## config.mk

```make
export PLATFORM = asap7
export DESIGN_NAME = ins_loader_enc
export DESIGN_NICKNAME = d
export VERILOG_FILES = /design/src/rtl/enc_pkg.sv /design/src/rtl/ins_enc_word.sv /design/src/rtl/ins_loader_enc.sv
export SDC_FILE = /design/constraint.sdc
export NUM_CORES = 1
export LEC_CHECK = 0
export ABC_AREA = 1
export BUFFER_PORTS_ARGS = -buffer_cell BUFx2_ASAP7_75t_R
export CAP_MARGIN = 20
export CORE_MARGIN = 0.5
export CORE_UTILIZATION = 58
export CORNER = TC
export CTS_BUF_LIST = BUFx8_ASAP7_75t_R
export DETAILED_ROUTE_END_ITERATION = 10
export PLACE_DENSITY_LB_ADDON = 0.05
export SLEW_MARGIN = 20
export SYNTH_ARGS = -nofsm -noshare
export SYNTH_HDL_FRONTEND = slang
export SYNTH_HIERARCHICAL = 1
export SYNTH_MINIMUM_KEEP_SIZE = 0
export SYNTH_SLANG_ARGS = --single-unit
```

## constraint.sdc

```tcl
# times in ps, capacitances in fF
create_clock -name clk -period 580 [get_ports clk]
set_input_delay 116 -clock clk [delete_from_list [all_inputs] [get_ports clk]]
set_output_delay 116 -clock clk [all_outputs]
set_load 0.5 [all_outputs]
```

## src/rtl/enc_pkg.sv

```systemverilog
// Shared constants for the RV32I instruction encoder/loader: class codes, opcodes,
// fixed words and the loader FSM state type.
package enc_pkg;

   localparam logic [2:0] CLS_R  = 3'd0;
   localparam logic [2:0] CLS_I  = 3'd1;
   localparam logic [2:0] CLS_LW = 3'd2;
   localparam logic [2:0] CLS_S  = 3'd3;
   localparam logic [2:0] CLS_B  = 3'd4;
   localparam logic [2:0] CLS_J  = 3'd5;

   localparam logic [6:0] OP_R  = 7'b0110011;
   localparam logic [6:0] OP_I  = 7'b0010011;
   localparam logic [6:0] OP_LW = 7'b0000011;
   localparam logic [6:0] OP_S  = 7'b0100011;
   localparam logic [6:0] OP_B  = 7'b1100011;
   localparam logic [6:0] OP_J  = 7'b1101111;

   localparam logic [2:0]  FUNCT3_LW = 3'b010;
   localparam logic [31:0] NOP_WORD  = 32'h0000_0013;

   typedef enum logic [1:0] {
      ST_IDLE  = 2'd0,
      ST_LOAD  = 2'd1,
      ST_DRAIN = 2'd2,
      ST_DONE  = 2'd3
   } state_t;

endpackage

```

## src/rtl/ins_enc_word.sv

```systemverilog
// Combinational field-to-word encoder for one RV32I descriptor.
// ENC_ILLEGAL_CHK_EN enables the illegal-descriptor flag; otherwise it is tied 0.
module ins_enc_word
   import enc_pkg::*;
(
   input  logic [2:0]  cls,
   input  logic [4:0]  rd,
   input  logic [4:0]  rs1,
   input  logic [4:0]  rs2,
   input  logic [2:0]  funct3,
   input  logic        f7b5,
   input  logic [20:0] imm,
   output logic [31:0] word,
   output logic        illegal
);

   always_comb begin
      word = NOP_WORD;
      case (cls)
         CLS_R:   word = {1'b0, f7b5, 5'b0, rs2, rs1, funct3, rd, OP_R};
         CLS_I:   word = {imm[11:0], rs1, funct3, rd, OP_I};
         CLS_LW:  word = {imm[11:0], rs1, FUNCT3_LW, rd, OP_LW};
         CLS_S:   word = {imm[11:5], rs2, rs1, funct3, imm[4:0], OP_S};
         CLS_B:   word = {imm[12], imm[10:5], rs2, rs1, funct3, imm[4:1], imm[11], OP_B};
         CLS_J:   word = {imm[20], imm[10:1], imm[11], imm[19:12], rd, OP_J};
         default: word = NOP_WORD;
      endcase
   end

`ifdef ENC_ILLEGAL_CHK_EN
   // Branch/jump targets must be halfword aligned; classes 6/7 are unassigned.
   always_comb begin
      illegal = 1'b0;
      if (cls > CLS_J)
         illegal = 1'b1;
      else if ((cls == CLS_B || cls == CLS_J) && imm[0])
         illegal = 1'b1;
   end
`else
   assign illegal = 1'b0;
`endif

endmodule

```

## src/rtl/ins_loader_enc.sv

```systemverilog
// Instruction loader: encodes descriptors, writes them to sequential addresses,
// then pulses int_out with the entry point. Optional macro: ENC_ILLEGAL_CHK_EN.
//
// state    | meaning
// ST_IDLE  | waiting for start; latches base/len/entry point
// ST_LOAD  | accepting descriptors until len have been consumed
// ST_DRAIN | waiting for the last word to leave the output stage
// ST_DONE  | int_out high for one cycle, then back to idle
module ins_loader_enc
   import enc_pkg::*;
#(
   parameter int LEN_W = 16
) (
   input  logic             clk,
   input  logic             rst_n,
   input  logic             start,
   input  logic [31:0]      base_addr,
   input  logic [LEN_W-1:0] len,
   input  logic             in_valid,
   output logic             in_ready,
   input  logic [2:0]       in_cls,
   input  logic [4:0]       in_rd,
   input  logic [4:0]       in_rs1,
   input  logic [4:0]       in_rs2,
   input  logic [2:0]       in_funct3,
   input  logic             in_f7b5,
   input  logic [20:0]      in_imm,
   output logic             mem_valid,
   input  logic             mem_ready,
   output logic [31:0]      mem_addr,
   output logic [31:0]      mem_wdata,
   output logic [31:0]      entry_point,
   output logic             int_out,
   output logic             busy,
   output logic             err
);

   state_t           state, state_nxt;
   logic [31:0]      base_q;
   logic [LEN_W-1:0] len_q;
   logic [LEN_W-1:0] acc_cnt;
   logic [LEN_W-1:0] wr_cnt;
   logic [31:0]      enc_word;
   logic             enc_illegal;
   logic             accept;
   logic             wr_hs;
   logic             last_acc;

   ins_enc_word u_enc (
      .cls     (in_cls),
      .rd      (in_rd),
      .rs1     (in_rs1),
      .rs2     (in_rs2),
      .funct3  (in_funct3),
      .f7b5    (in_f7b5),
      .imm     (in_imm),
      .word    (enc_word),
      .illegal (enc_illegal)
   );

   assign accept   = in_valid && in_ready;
   assign wr_hs    = mem_valid && mem_ready;
   assign last_acc = accept && ((acc_cnt + LEN_W'(1)) == len_q);
   assign mem_addr = base_q + (32'(wr_cnt) << 2);

   always_ff @(posedge clk or negedge rst_n) begin
      if (!rst_n)
         state <= ST_IDLE;
      else
         state <= state_nxt;
   end

   always_comb begin
      state_nxt = state;
      case (state)
         ST_IDLE: begin
            if (start)
               state_nxt = (len == '0) ? ST_DONE : ST_LOAD;
         end
         ST_LOAD: begin
            if (last_acc)
               state_nxt = ST_DRAIN;
         end
         ST_DRAIN: begin
            if (!mem_valid || mem_ready)
               state_nxt = ST_DONE;
         end
         ST_DONE:  state_nxt = ST_IDLE;
         default:  state_nxt = ST_IDLE;
      endcase
   end

   always_comb begin
      in_ready = 1'b0;
      int_out  = 1'b0;
      busy     = (state != ST_IDLE);
      case (state)
         ST_LOAD: in_ready = (acc_cnt < len_q) && (!mem_valid || mem_ready);
         ST_DONE: int_out  = 1'b1;
         default: ;
      endcase
   end

   // Single output register; an accept and a write handshake may coincide.
   always_ff @(posedge clk or negedge rst_n) begin
      if (!rst_n) begin
         base_q      <= '0;
         entry_point <= '0;
         len_q       <= '0;
         acc_cnt     <= '0;
         wr_cnt      <= '0;
         mem_valid   <= 1'b0;
         mem_wdata   <= '0;
      end else begin
         if (state == ST_IDLE && start) begin
            base_q      <= {base_addr[31:2], 2'b00};
            entry_point <= {base_addr[31:2], 2'b00};
            len_q       <= len;
            acc_cnt     <= '0;
            wr_cnt      <= '0;
         end else begin
            if (accept)
               acc_cnt <= acc_cnt + LEN_W'(1);
            if (wr_hs)
               wr_cnt <= wr_cnt + LEN_W'(1);
         end

         if (accept && !enc_illegal) begin
            mem_valid <= 1'b1;
            mem_wdata <= enc_word;
         end else if (wr_hs) begin
            mem_valid <= 1'b0;
         end
      end
   end

`ifdef ENC_ILLEGAL_CHK_EN
   always_ff @(posedge clk or negedge rst_n) begin
      if (!rst_n)
         err <= 1'b0;
      else
         err <= accept && enc_illegal;
   end
`else
   assign err = 1'b0;
`endif

endmodule
```

==> impl_metrics.csv, run 1 <==
group,metric,value,unit
grt,grt_pass1_wl,3480,microns
power_and_ir_drop,ir_drop,2520,uV
clocking,cts_tree,"built",
worst_setup_path,worst_ep_required_time,464,ps
die,io_pins,197,
route,ant_nets,0,
outcome,outcome,"complete, no violations",
timing,hold_viol,0,
placement,io_buffers,189,
timing,drv_slew,0,
worst_setup_path,cp_num_buf_inv,4,
worst_setup_path,setup.worst_path.class,"flop to primary output",
timing,rsz0062_at_grt,"no",
timing,timing.final.crit_share,96.3,%
placement,globalplace.congestion,0.545,
worst_setup_path,ff2ff_setup_slack,139,ps
timing,fmax,1790,MHz
route,drt_iter0_drc,141,
worst_hold_path,worstHoldPathType,"flop to flop",
synth,synth_top_area_share,35.5,%
worst_setup_path,worstSetupStartpointType,"flop",
final_layout,drive_above_1_share,29.7,%
grt,overflow,0,
clocking,cts.sinks,113,
die,coreArea,206,sq um
synth,avgSynthCellArea,0.128,sq um
final_layout,layout_common_cells,"BUFx2 (188), INVx1 (156), NAND2x1 (152)",
timing,setup_violations,0,
final_layout,final_common_cell,"BUFx2",
clocking,clockBufferDepth,2,
die,fp-row-count,53,
worst_setup_path,slowest_stage,"DFFASRHQNx1",
route,dr_total_vias,8341,
timing,timing.hold.ws,56.8,ps
power_and_ir_drop,powerDensity,9420,mW/mm^2
clocking,cts_inserted_buffers,17,
grt,grt_max_degree,100,
power_and_ir_drop,p_leak,99.6,nW
worst_setup_path,arrival,442,ps
synth,ys_types,43,
placement,dp_hpwl,1600,microns
flow_run,cap_viol_max_count,0,
clocking,htree_levels,4,
worst_setup_path,cp_cell_sequence,"INVx2 -> NAND2x1 -> INVx1 -> FAx1 -> INVx1 -> AND2x2 -> OAI21x1 -> NOR2x1 -> OAI21x1 -> AOI21x1 -> OAI21x1 -> NOR2x2 -> AND2x2 -> XOR2x1 -> BUFx2",
synth,netlist_instances,944,
route,wl,2070,microns
clocking,clk_latency,61,ps
worst_setup_path,critPathTopFamily,"simple AND/OR/NAND/NOR gates",
die,die_x,15.4,microns
timing,setup_tns,0,ps
grt,track_usage,11.0,%
clocking,root_buffer,"BUFx8",
timing,fin_crit,558,ps
synth,yosys_warnings,33,
worst_setup_path,max_stage_delay,63,ps
worst_setup_path,cp_max_fo,7,
final_layout,area_growth,19.3,%
worst_setup_path,crit_path_frequent_cell,"OAI21x1",
timing,max_slew.worst_pin.slew,223,ps
route,drc_errors,0,
synth,ys_async_sr_fraction,100,%
synth,ys_ff_latch,113,
worst_setup_path,endpoint_kind,"primary output",
die,initial_utilization,58.8,%
final_layout,nNetsFinal,1338,
route,vias_per_cell,6.14,
die,die_area,238,sq um
die,dieHeight,15.4,microns
route,wl_per_cell,1.53,microns
grt,grt_pass1_vias,8021,
synth,synthTopCellsByArea,"DFFASRHQNx1 (35%), NAND2x1 (11%), NOR2x1 (8.6%)",
timing,finClkSkew,4.37,ps
clocking,path_clk_slew,15,ps
synth,synthFlopType,"DFFASRHQNx1",
final_layout,antenna_cells,0,
synth,synth_top_area_cell,"DFFASRHQNx1",
route,first_pass_iters,3,
synth,syn-cell-area,121,sq um
timing,max_slew_margin,30.4,%
synth,yosysSeqAreaShare,35.5,%
==> state kept, by name, indices dropped and copies added (netlist names) <==
register     count
state            2
mem_valid        1
entry_point     30
acc_cnt         16
mem_wdata       32
wr_cnt          16
len_q           16
==> repair_timing <==
item | 4_1_cts | 5_1_grt
cloned | 0 | 0
endpoints found under the setup margin | 2 | 3
resized for setup | 0 | 1
setup buffers | 4 | 2
pin swaps | 1 | 2
hold buffers | 0 | 0
==> path summary, 6_finish.rpt <==
check / to / start / cells after the start
max: mem_addr[28] / wr_cnt[0] / 15
max reg2reg: mem_wdata[31] / acc_cnt[7] / 13
min reg2reg: acc_cnt[10] / acc_cnt[10] / 1
max in group asynchronous: entry_point[20] / rst_n / 2
min in group asynchronous: mem_wdata[8] / rst_n / 1
min: acc_cnt[10] / acc_cnt[10] / 1
==> cell families after synthesis <==
family | count (synthesis) | synth area share [%]
compound gates | 177 | 15.6
buf+inv | 198 | 9.23
xor+xnor | 62 | 8.27
other cells | 4 | 0.145
fa+ha+maj | 5 | 0.604
simple gates | 385 | 30.7
flops | 113 | 35.5
==> metal layers <==
| layer | track usage [%] | up-vias | routed length [microns] |
|---|---|---|---|
| M1 | - | 3379 | - |
| M2 | 24.4 | 4413 | 781 |
| M3 | 22.2 | 424 | 1050 |
| M4 | 3.49 | 125 | 163 |
| M5 | 3.57 | 0 | 79 |
| M6 | 0 | 0 | 0 |
| M7 | 0 | - | 0 |
==> final cells by class <==
type,instances,area (sq um)
clock buffers,22,3.85
clock inverters,8,0.452
well taps,106,3.09
inverters,160,7.14
multi-input cells,629,66.6
flip-flops and latches,113,42.8
tie cells,121,5.29
fillers,1172,61.4
repair buffers,199,14.8
==> per-stage QoR <==
step	utilization [%]	instances	power (mW)	instance area, sq um	worst slack [ps]
6_report	70.1	1358	1.36	144	21.6
3_3_place_gp	67.8	1322	1.13	139	60.0
5_1_grt	70.1	1358	1.41	144	2.37
2_1_floorplan	-	1061	0.977	126	110
3_5_place_dp	67.8	1322	1.14	139	58.6
4_1_cts	70.0	1356	1.36	144	7.54
==> synth_stat cells (2+ instances only) <==
master,count
NOR2x2,7
AO21x1,78
OA21x2,19
AND2x2,27
NAND3x1,17
NOR3x1,4
NOR2x1,119
AOI22x1,3
XOR2x2,42
MAJx2,4
AOI21x1,20
TIELOx1,2
INVx2,2
NAND2x1,152
OAI22x1,15
NAND2x2,16
BUFx12f,2
INVx3,2
AND4x1,2
XNOR2x2,17
DFFASRHQNx1,113
XOR2x1,3
OR4x1,4
OR2x2,2
BUFx6f,11
OAI21x1,36
OA211x2,2
INVx1,155
BUFx3,2
AND3x1,23
BUFx2,22
TIEHIx1,2
OR3x1,9
==> where the power goes <==
part | internal, mW | total [mW] | leakage (nW) | switching, mW
logic | 0.366 | 0.710 | 75.8 | 0.344
clock network | 0.130 | 0.219 | 5.64 | 0.0882
registers | 0.333 | 0.429 | 18.2 | 0.0956
==> worst register-to-register path, delay by kind of cell (launching register included) <==
kind | cells | stage delay, ps
and+or+nand+nor | 8 | 239
DFF | 1 | 72
buffers and inverters | 2 | 70
AOI/OAI and AO/OA | 3 | 52
(Power assumes the default switching activity.)
==> run 2: changes to the inputs <==
BUFFER_PORTS_ARGS = unset   (was -buffer_cell BUFx2_ASAP7_75t_R)
CORE_UTILIZATION = 65   (was 58)
DONT_BUFFER_PORTS = 1   (was unset)
SETUP_SLACK_MARGIN = 40.0   (was unset)
==> impl_metrics.csv, run 2 (same netlist as run 1, synthesis figures left out) <==
group,metric,value,unit
outcome,outcome,"complete, no violations",
route,wl_per_cell,1.71,microns
grt,grt_pass1_wl,3240,microns
clocking,cts_inserted_buffers,17,
route,ant_nets,0,
timing,finClkSkew,4.41,ps
placement,io_buffers,0,
timing,fmax,1860,MHz
timing,rsz0062_at_grt,"yes",
grt,track_usage,11.7,%
clocking,clk_latency,62,ps
placement,dp.cells,1126,
route,drc_errors,0,
flow_run,cap_viol_max_count,0,
worst_setup_path,worst_ep_required_time,464,ps
die,die_x,14.6,microns
grt,grt_max_degree,114,
route,vias_per_cell,6.50,
final_layout,final_cells,1167,
final_layout,design_area,130,sq um
timing,max_slew.worst_pin.slew,192,ps
placement,globalplace.congestion,0.558,
placement,dp_hpwl,1500,microns
power_and_ir_drop,ir_drop,2790,uV
route,drt_iter0_drc,221,
final_layout,largest_reg_flops,32,
timing,max_slew_margin,40.0,%
route,dr_total_vias,7584,
clocking,path_clk_slew,15,ps
die,dieHeight,14.6,microns
grt,overflow,0,
worst_setup_path,cp_max_fo,6,
final_layout,nNetsFinal,1153,
grt,grt_pass1_vias,7243,
placement,placed_cell_area,125,sq um
worst_setup_path,arrival,421,ps
worst_setup_path,setup.worst_path.class,"flop to primary output",
timing,timing.final.crit_share,92.6,%
timing,timing.hold.ws,28.2,ps
power_and_ir_drop,power,1.23,mW
worst_setup_path,worstSetupStartpointType,"flop",
timing,drv_slew,0,
placement,pre_cts_slack,78.2,ps
timing,setup_violations,0,
die,initial_utilization,66.0,%
clocking,root_buffer,"BUFx8",
die,die_area,214,sq um
route,first_pass_iters,2,
final_layout,largest_register,"mem_wdata",
final_layout,top_regs,"mem_wdata: 32 flops, entry_point: 30 flops",
die,io_pins,197,
timing,setup_tns,0,ps
final_layout,fill_cells,1044,
timing,fin_crit,537,ps
worst_setup_path,ff2ff_setup_slack,130,ps
power_and_ir_drop,p_leak,86.5,nW
final_layout,drive_above_1_share,17.3,%
clocking,htree_levels,4,
power_and_ir_drop,powerDensity,9410,mW/mm^2
worst_setup_path,endpoint_kind,"primary output",
clocking,cts.sinks,113,
die,coreArea,183,sq um
final_layout,antenna_cells,0,
final_layout,area_growth,7.95,%
clocking,cts_hold_repair.buffers,0,
worst_hold_path,worstHoldPathType,"input port to async pin",
die,fp-row-count,50,
final_layout,post-route-util,71.3,%
clocking,cts_tree,"built",
final_layout,final_common_cell,"INVx1",
timing,worst_slack,42.9,ps
route,wl,1990,microns
clocking,clockBufferDepth,2,
timing,hold_viol,0,
final_layout,layout_common_cells,"INVx1 (158), NAND2x1 (152), NOR2x1 (119)",
## run 2: layout make-up
type | instances | area (sq um) | share of cell area (%)
Clock inverter | 10 | 0.569 | 0.436
Clock buffer | 20 | 3.50 | 2.68
Sequential cell | 113 | 42.8 | 32.8
Multi-Input combinational cell | 629 | 66.7 | 51.2
Tap cell | 100 | 2.92 | 2.24
Inverter | 160 | 7.14 | 5.48
Tie cell | 121 | 5.29 | 4.06
Timing Repair Buffer | 14 | 1.40 | 1.07
## run 2: worst max-delay path: stages (launching register included)
cell and delay, ps:
DFFASRHQNx1 59, INVx1 16, NAND2x1 16, INVx1 15, FAx1 23, INVx1 15
AND2x2 24, OAI21x1 16, NOR2x1 19, OAI21x1 24, AOI21x1 22, OAI21x1 26
NOR2x2 28, AND2x4 31, XOR2x1 24
## run 2: timing repair
| item | CTS | global route |
|---|---|---|
| resized for setup | 1 | 3 |
| pin swaps | 2 | 9 |
| setup endpoints to repair | 7 | 7 |
| setup buffers | 4 | 7 |
## run 2: routing by layer
| metal | vias up | track usage [%] | wire, microns | share of wire [%] |
|---|---|---|---|---|
| M1 | 3007 | - | - | - |
| M2 | 4033 | 25.5 | 713 | 36 |
| M3 | 408 | 23.0 | 955 | 48 |
| M4 | 134 | 4.18 | 189 | 9.5 |
| M5 | 2 | 5.17 | 133 | 6.7 |
| M6 | 0 | 0 | 0 | 0 |
| M7 | - | 0 | 0 | 0 |
## run 2: report_power, final
group | switching, mW | internal (mW) | total [mW]
sequential | 0.0951 | 0.333 | 0.428
clock | 0.0880 | 0.120 | 0.208
combinational | 0.310 | 0.280 | 0.590
total | 0.493 | 0.734 | 1.23
## run 2: path summary, 6_finish.rpt
check | from | to | depth (start not counted)
max | entry_point[2] | mem_addr[30] | 14
min | rst_n | mem_wdata[9] | 0
max reg2reg | len_q[14] | mem_wdata[25] | 13
min reg2reg | acc_cnt[10] | acc_cnt[10] | 1
max in group asynchronous | rst_n | entry_point[8] | 0
min in group clk | acc_cnt[10] | acc_cnt[10] | 1
==> run 3: changes to the inputs <==
--- a/constraint.sdc
+++ b/constraint.sdc
@@ -4,2 +4,2 @@
 set_output_delay 116 -clock clk [all_outputs]
-set_load 0.5 [all_outputs]
+set_load 10 [all_outputs]
==> impl_metrics.csv, run 3 (same netlist as run 1, synthesis figures left out) <==
group,metric,value,unit
die,coreArea,183,sq um
timing,hold_viol,0,
timing,max_slew.worst_pin.slew,266,ps
final_layout,drive_above_1_share,19.0,%
die,dieHeight,14.6,microns
outcome,outcome,"complete, no violations",
clocking,htree_levels,4,
final_layout,area_growth,9.26,%
clocking,root_buffer,"BUFx8",
timing,setup_violations,0,
power_and_ir_drop,p_comb_share,60.5,%
power_and_ir_drop,p_leak,89.6,nW
grt,track_usage,11.9,%
worst_setup_path,endpoint_kind,"primary output",
timing,setup_tns,0,ps
timing,drv_slew,0,
worst_setup_path,crit_path_frequent_cell,"OAI21x1",
route,dr_total_vias,7646,
timing,fmax,1810,MHz
placement,io_buffers,0,
final_layout,multiInputGateArea,67.0,sq um
placement,placed_cell_area,125,sq um
worst_setup_path,cp_max_fo,5,
clocking,cts.sinks,113,
die,die_area,214,sq um
route,drt_iter0_drc,104,
grt,grt_pass1_wl,3300,microns
route,ant_nets,0,
route,wl,2030,microns
final_layout,design_area,132,sq um
placement,globalplace.congestion,0.557,
worst_setup_path,setup.worst_path.class,"flop to primary output",
timing,max_slew_margin,16.7,%
final_layout,seq_area,42.8,sq um
timing,timing.final.crit_share,95.1,%
flow_run,cap_viol_max_count,0,
worst_setup_path,max_stage_delay,62,ps
final_layout,top_regs,"mem_wdata: 32 flops, entry_point: 30 flops",
power_and_ir_drop,p_int,0.755,mW
worst_setup_path,arrival,436,ps
worst_setup_path,critPathTopFamily,"simple AND/OR/NAND/NOR gates",
die,io_pins,197,
power_and_ir_drop,pwr-share-clk,13.3,%
final_layout,largest_reg_flops,32,
worst_setup_path,cp_num_buf_inv,4,
route,drc_errors,0,
route,vias_per_cell,6.50,
die,die_x,14.6,microns
final_layout,final_common_cell,"INVx1",
power_and_ir_drop,swShare,53.8,%
final_layout,layout_common_cells,"INVx1 (154), NAND2x1 (150), NOR2x1 (117)",
worst_setup_path,cp_cell_sequence,"INVx2 -> NAND2x1 -> INVx1 -> FAx1 -> INVx1 -> AND2x2 -> OAI21x1 -> NOR2x1 -> OAI21x1 -> AOI21x1 -> OAI21x1 -> NOR2x2 -> BUFx6f -> NAND2x2 -> XOR2x2",
grt,overflow,0,
timing,finClkSkew,4.12,ps
power_and_ir_drop,seqPwrFrac,26.1,%
route,first_pass_iters,4,
power_and_ir_drop,ir_drop,3550,uV
grt,grt_pass1_vias,7314,
final_layout,nNetsFinal,1165,
clocking,cts_hold_repair.buffers,0,
timing,rsz0062_at_grt,"yes",
timing,fin_crit,552,ps
worst_setup_path,slowest_stage,"DFFASRHQNx1",
clocking,clk_latency,61,ps
worst_setup_path,worst_ep_required_time,464,ps
power_and_ir_drop,switching_power,0.881,mW
clocking,cts_tree,"built",
die,initial_utilization,66.0,%
worst_setup_path,worstSetupStartpointType,"flop",
final_layout,largest_register,"mem_wdata",
clocking,cts_inserted_buffers,17,
placement,dp_hpwl,1510,microns
final_layout,fill_cells,1035,
final_layout,antenna_cells,0,
power_and_ir_drop,powerDensity,12400,mW/mm^2
worst_hold_path,worstHoldPathType,"input port to async pin",
die,fp-row-count,50,
route,wl_per_cell,1.72,microns
clocking,clockBufferDepth,2,
grt,grt_max_degree,114,
clocking,path_clk_slew,14,ps
-- run 3: cell count changes in the layout (fill, tap and decap cells not counted), moves of 2 or more --
cell	previous run	this run
INVx1	158	154
NAND2x1	152	150
XOR2x1	3	1
BUFx8	20	22
NOR2x2	7	9
NAND2x2	16	18
BUFx3	11	22
XOR2x2	42	44
NOR2x1	119	117
-- run 3: power by group through the flow --
stage / clock network [mW] / logic (mW) / registers [mW]
floorplan: 0 / 0.948 / 0.417
global placement: 0 / 0.970 / 0.432
detailed placement: 0 / 0.976 / 0.433
CTS: 0.220 / 0.990 / 0.428
global route: 0.227 / 1.02 / 0.435
finish: 0.218 / 0.991 / 0.428
-- run 3: repair_timing --
| action | 4_1_cts | 5_1_grt |
|---|---|---|
| setup buffers | 14 | 6 |
| endpoints found under the setup margin | 11 | 11 |
| pin swaps | 12 | 9 |
| gates resized for setup | 8 | 2 |
| gates cloned | 0 | 0 |
-- run 3: final timing paths --
| path | slack [ps] | to | cells after the start | start |
|---|---|---|---|---|
| min in group clk | 58 | acc_cnt[10] | 1 | acc_cnt[10] |
| worst min register to register | 58 | acc_cnt[10] | 1 | acc_cnt[10] |
| worst max-delay path | 28 | mem_addr[26] | 15 | wr_cnt[0] |
| worst max register to register | 129 | mem_wdata[12] | 11 | acc_cnt[6] |
| worst min-delay path | 30 | mem_wdata[9] | 0 | rst_n |
| max in group asynchronous | 465 | wr_cnt[0] | 0 | rst_n |
-- run 3: cell type report --
| class | instances | area share (%) |
|---|---|---|
| multi-input cells | 629 | 50.8 |
| flip-flops and latches | 113 | 32.5 |
| inverters | 160 | 5.42 |
| tie cells | 121 | 4.01 |
| clock buffers | 22 | 2.92 |
| well taps | 100 | 2.21 |
| repair buffers | 26 | 1.90 |
| clock inverters | 6 | 0.309 |
-- run 3: routing by layer --
| metal | GRT usage [%] | routed length (microns) | part of all wire, % | vias up |
|---|---|---|---|---|
| M5 | 5.00 | 125 | 6.2 | 0 |
| M3 | 24.2 | 1000 | 49 | 429 |
| M2 | 26.0 | 701 | 35 | 4052 |
| M6 | 0 | 0 | 0 | 0 |
| M7 | 0 | 0 | 0 | - |
| M1 | - | - | - | 3033 |
| M4 | 3.58 | 200 | 9.9 | 132 |
-- run 3: metrics by stage --
step	hold WS, ps	total power, mW	utilization [%]	worst slack [ps]	instances
final	29.9	1.64	72.1	28.3	1177
after global routing	25.9	1.69	72.1	8.40	1177
after CTS	28.5	1.64	71.8	21.6	1171
after detailed placement	55.8	1.41	68.6	50.2	1129
after global placement	56.7	1.40	68.6	55.3	1129
after floorplan	54.0	1.36	-	57.3	1061
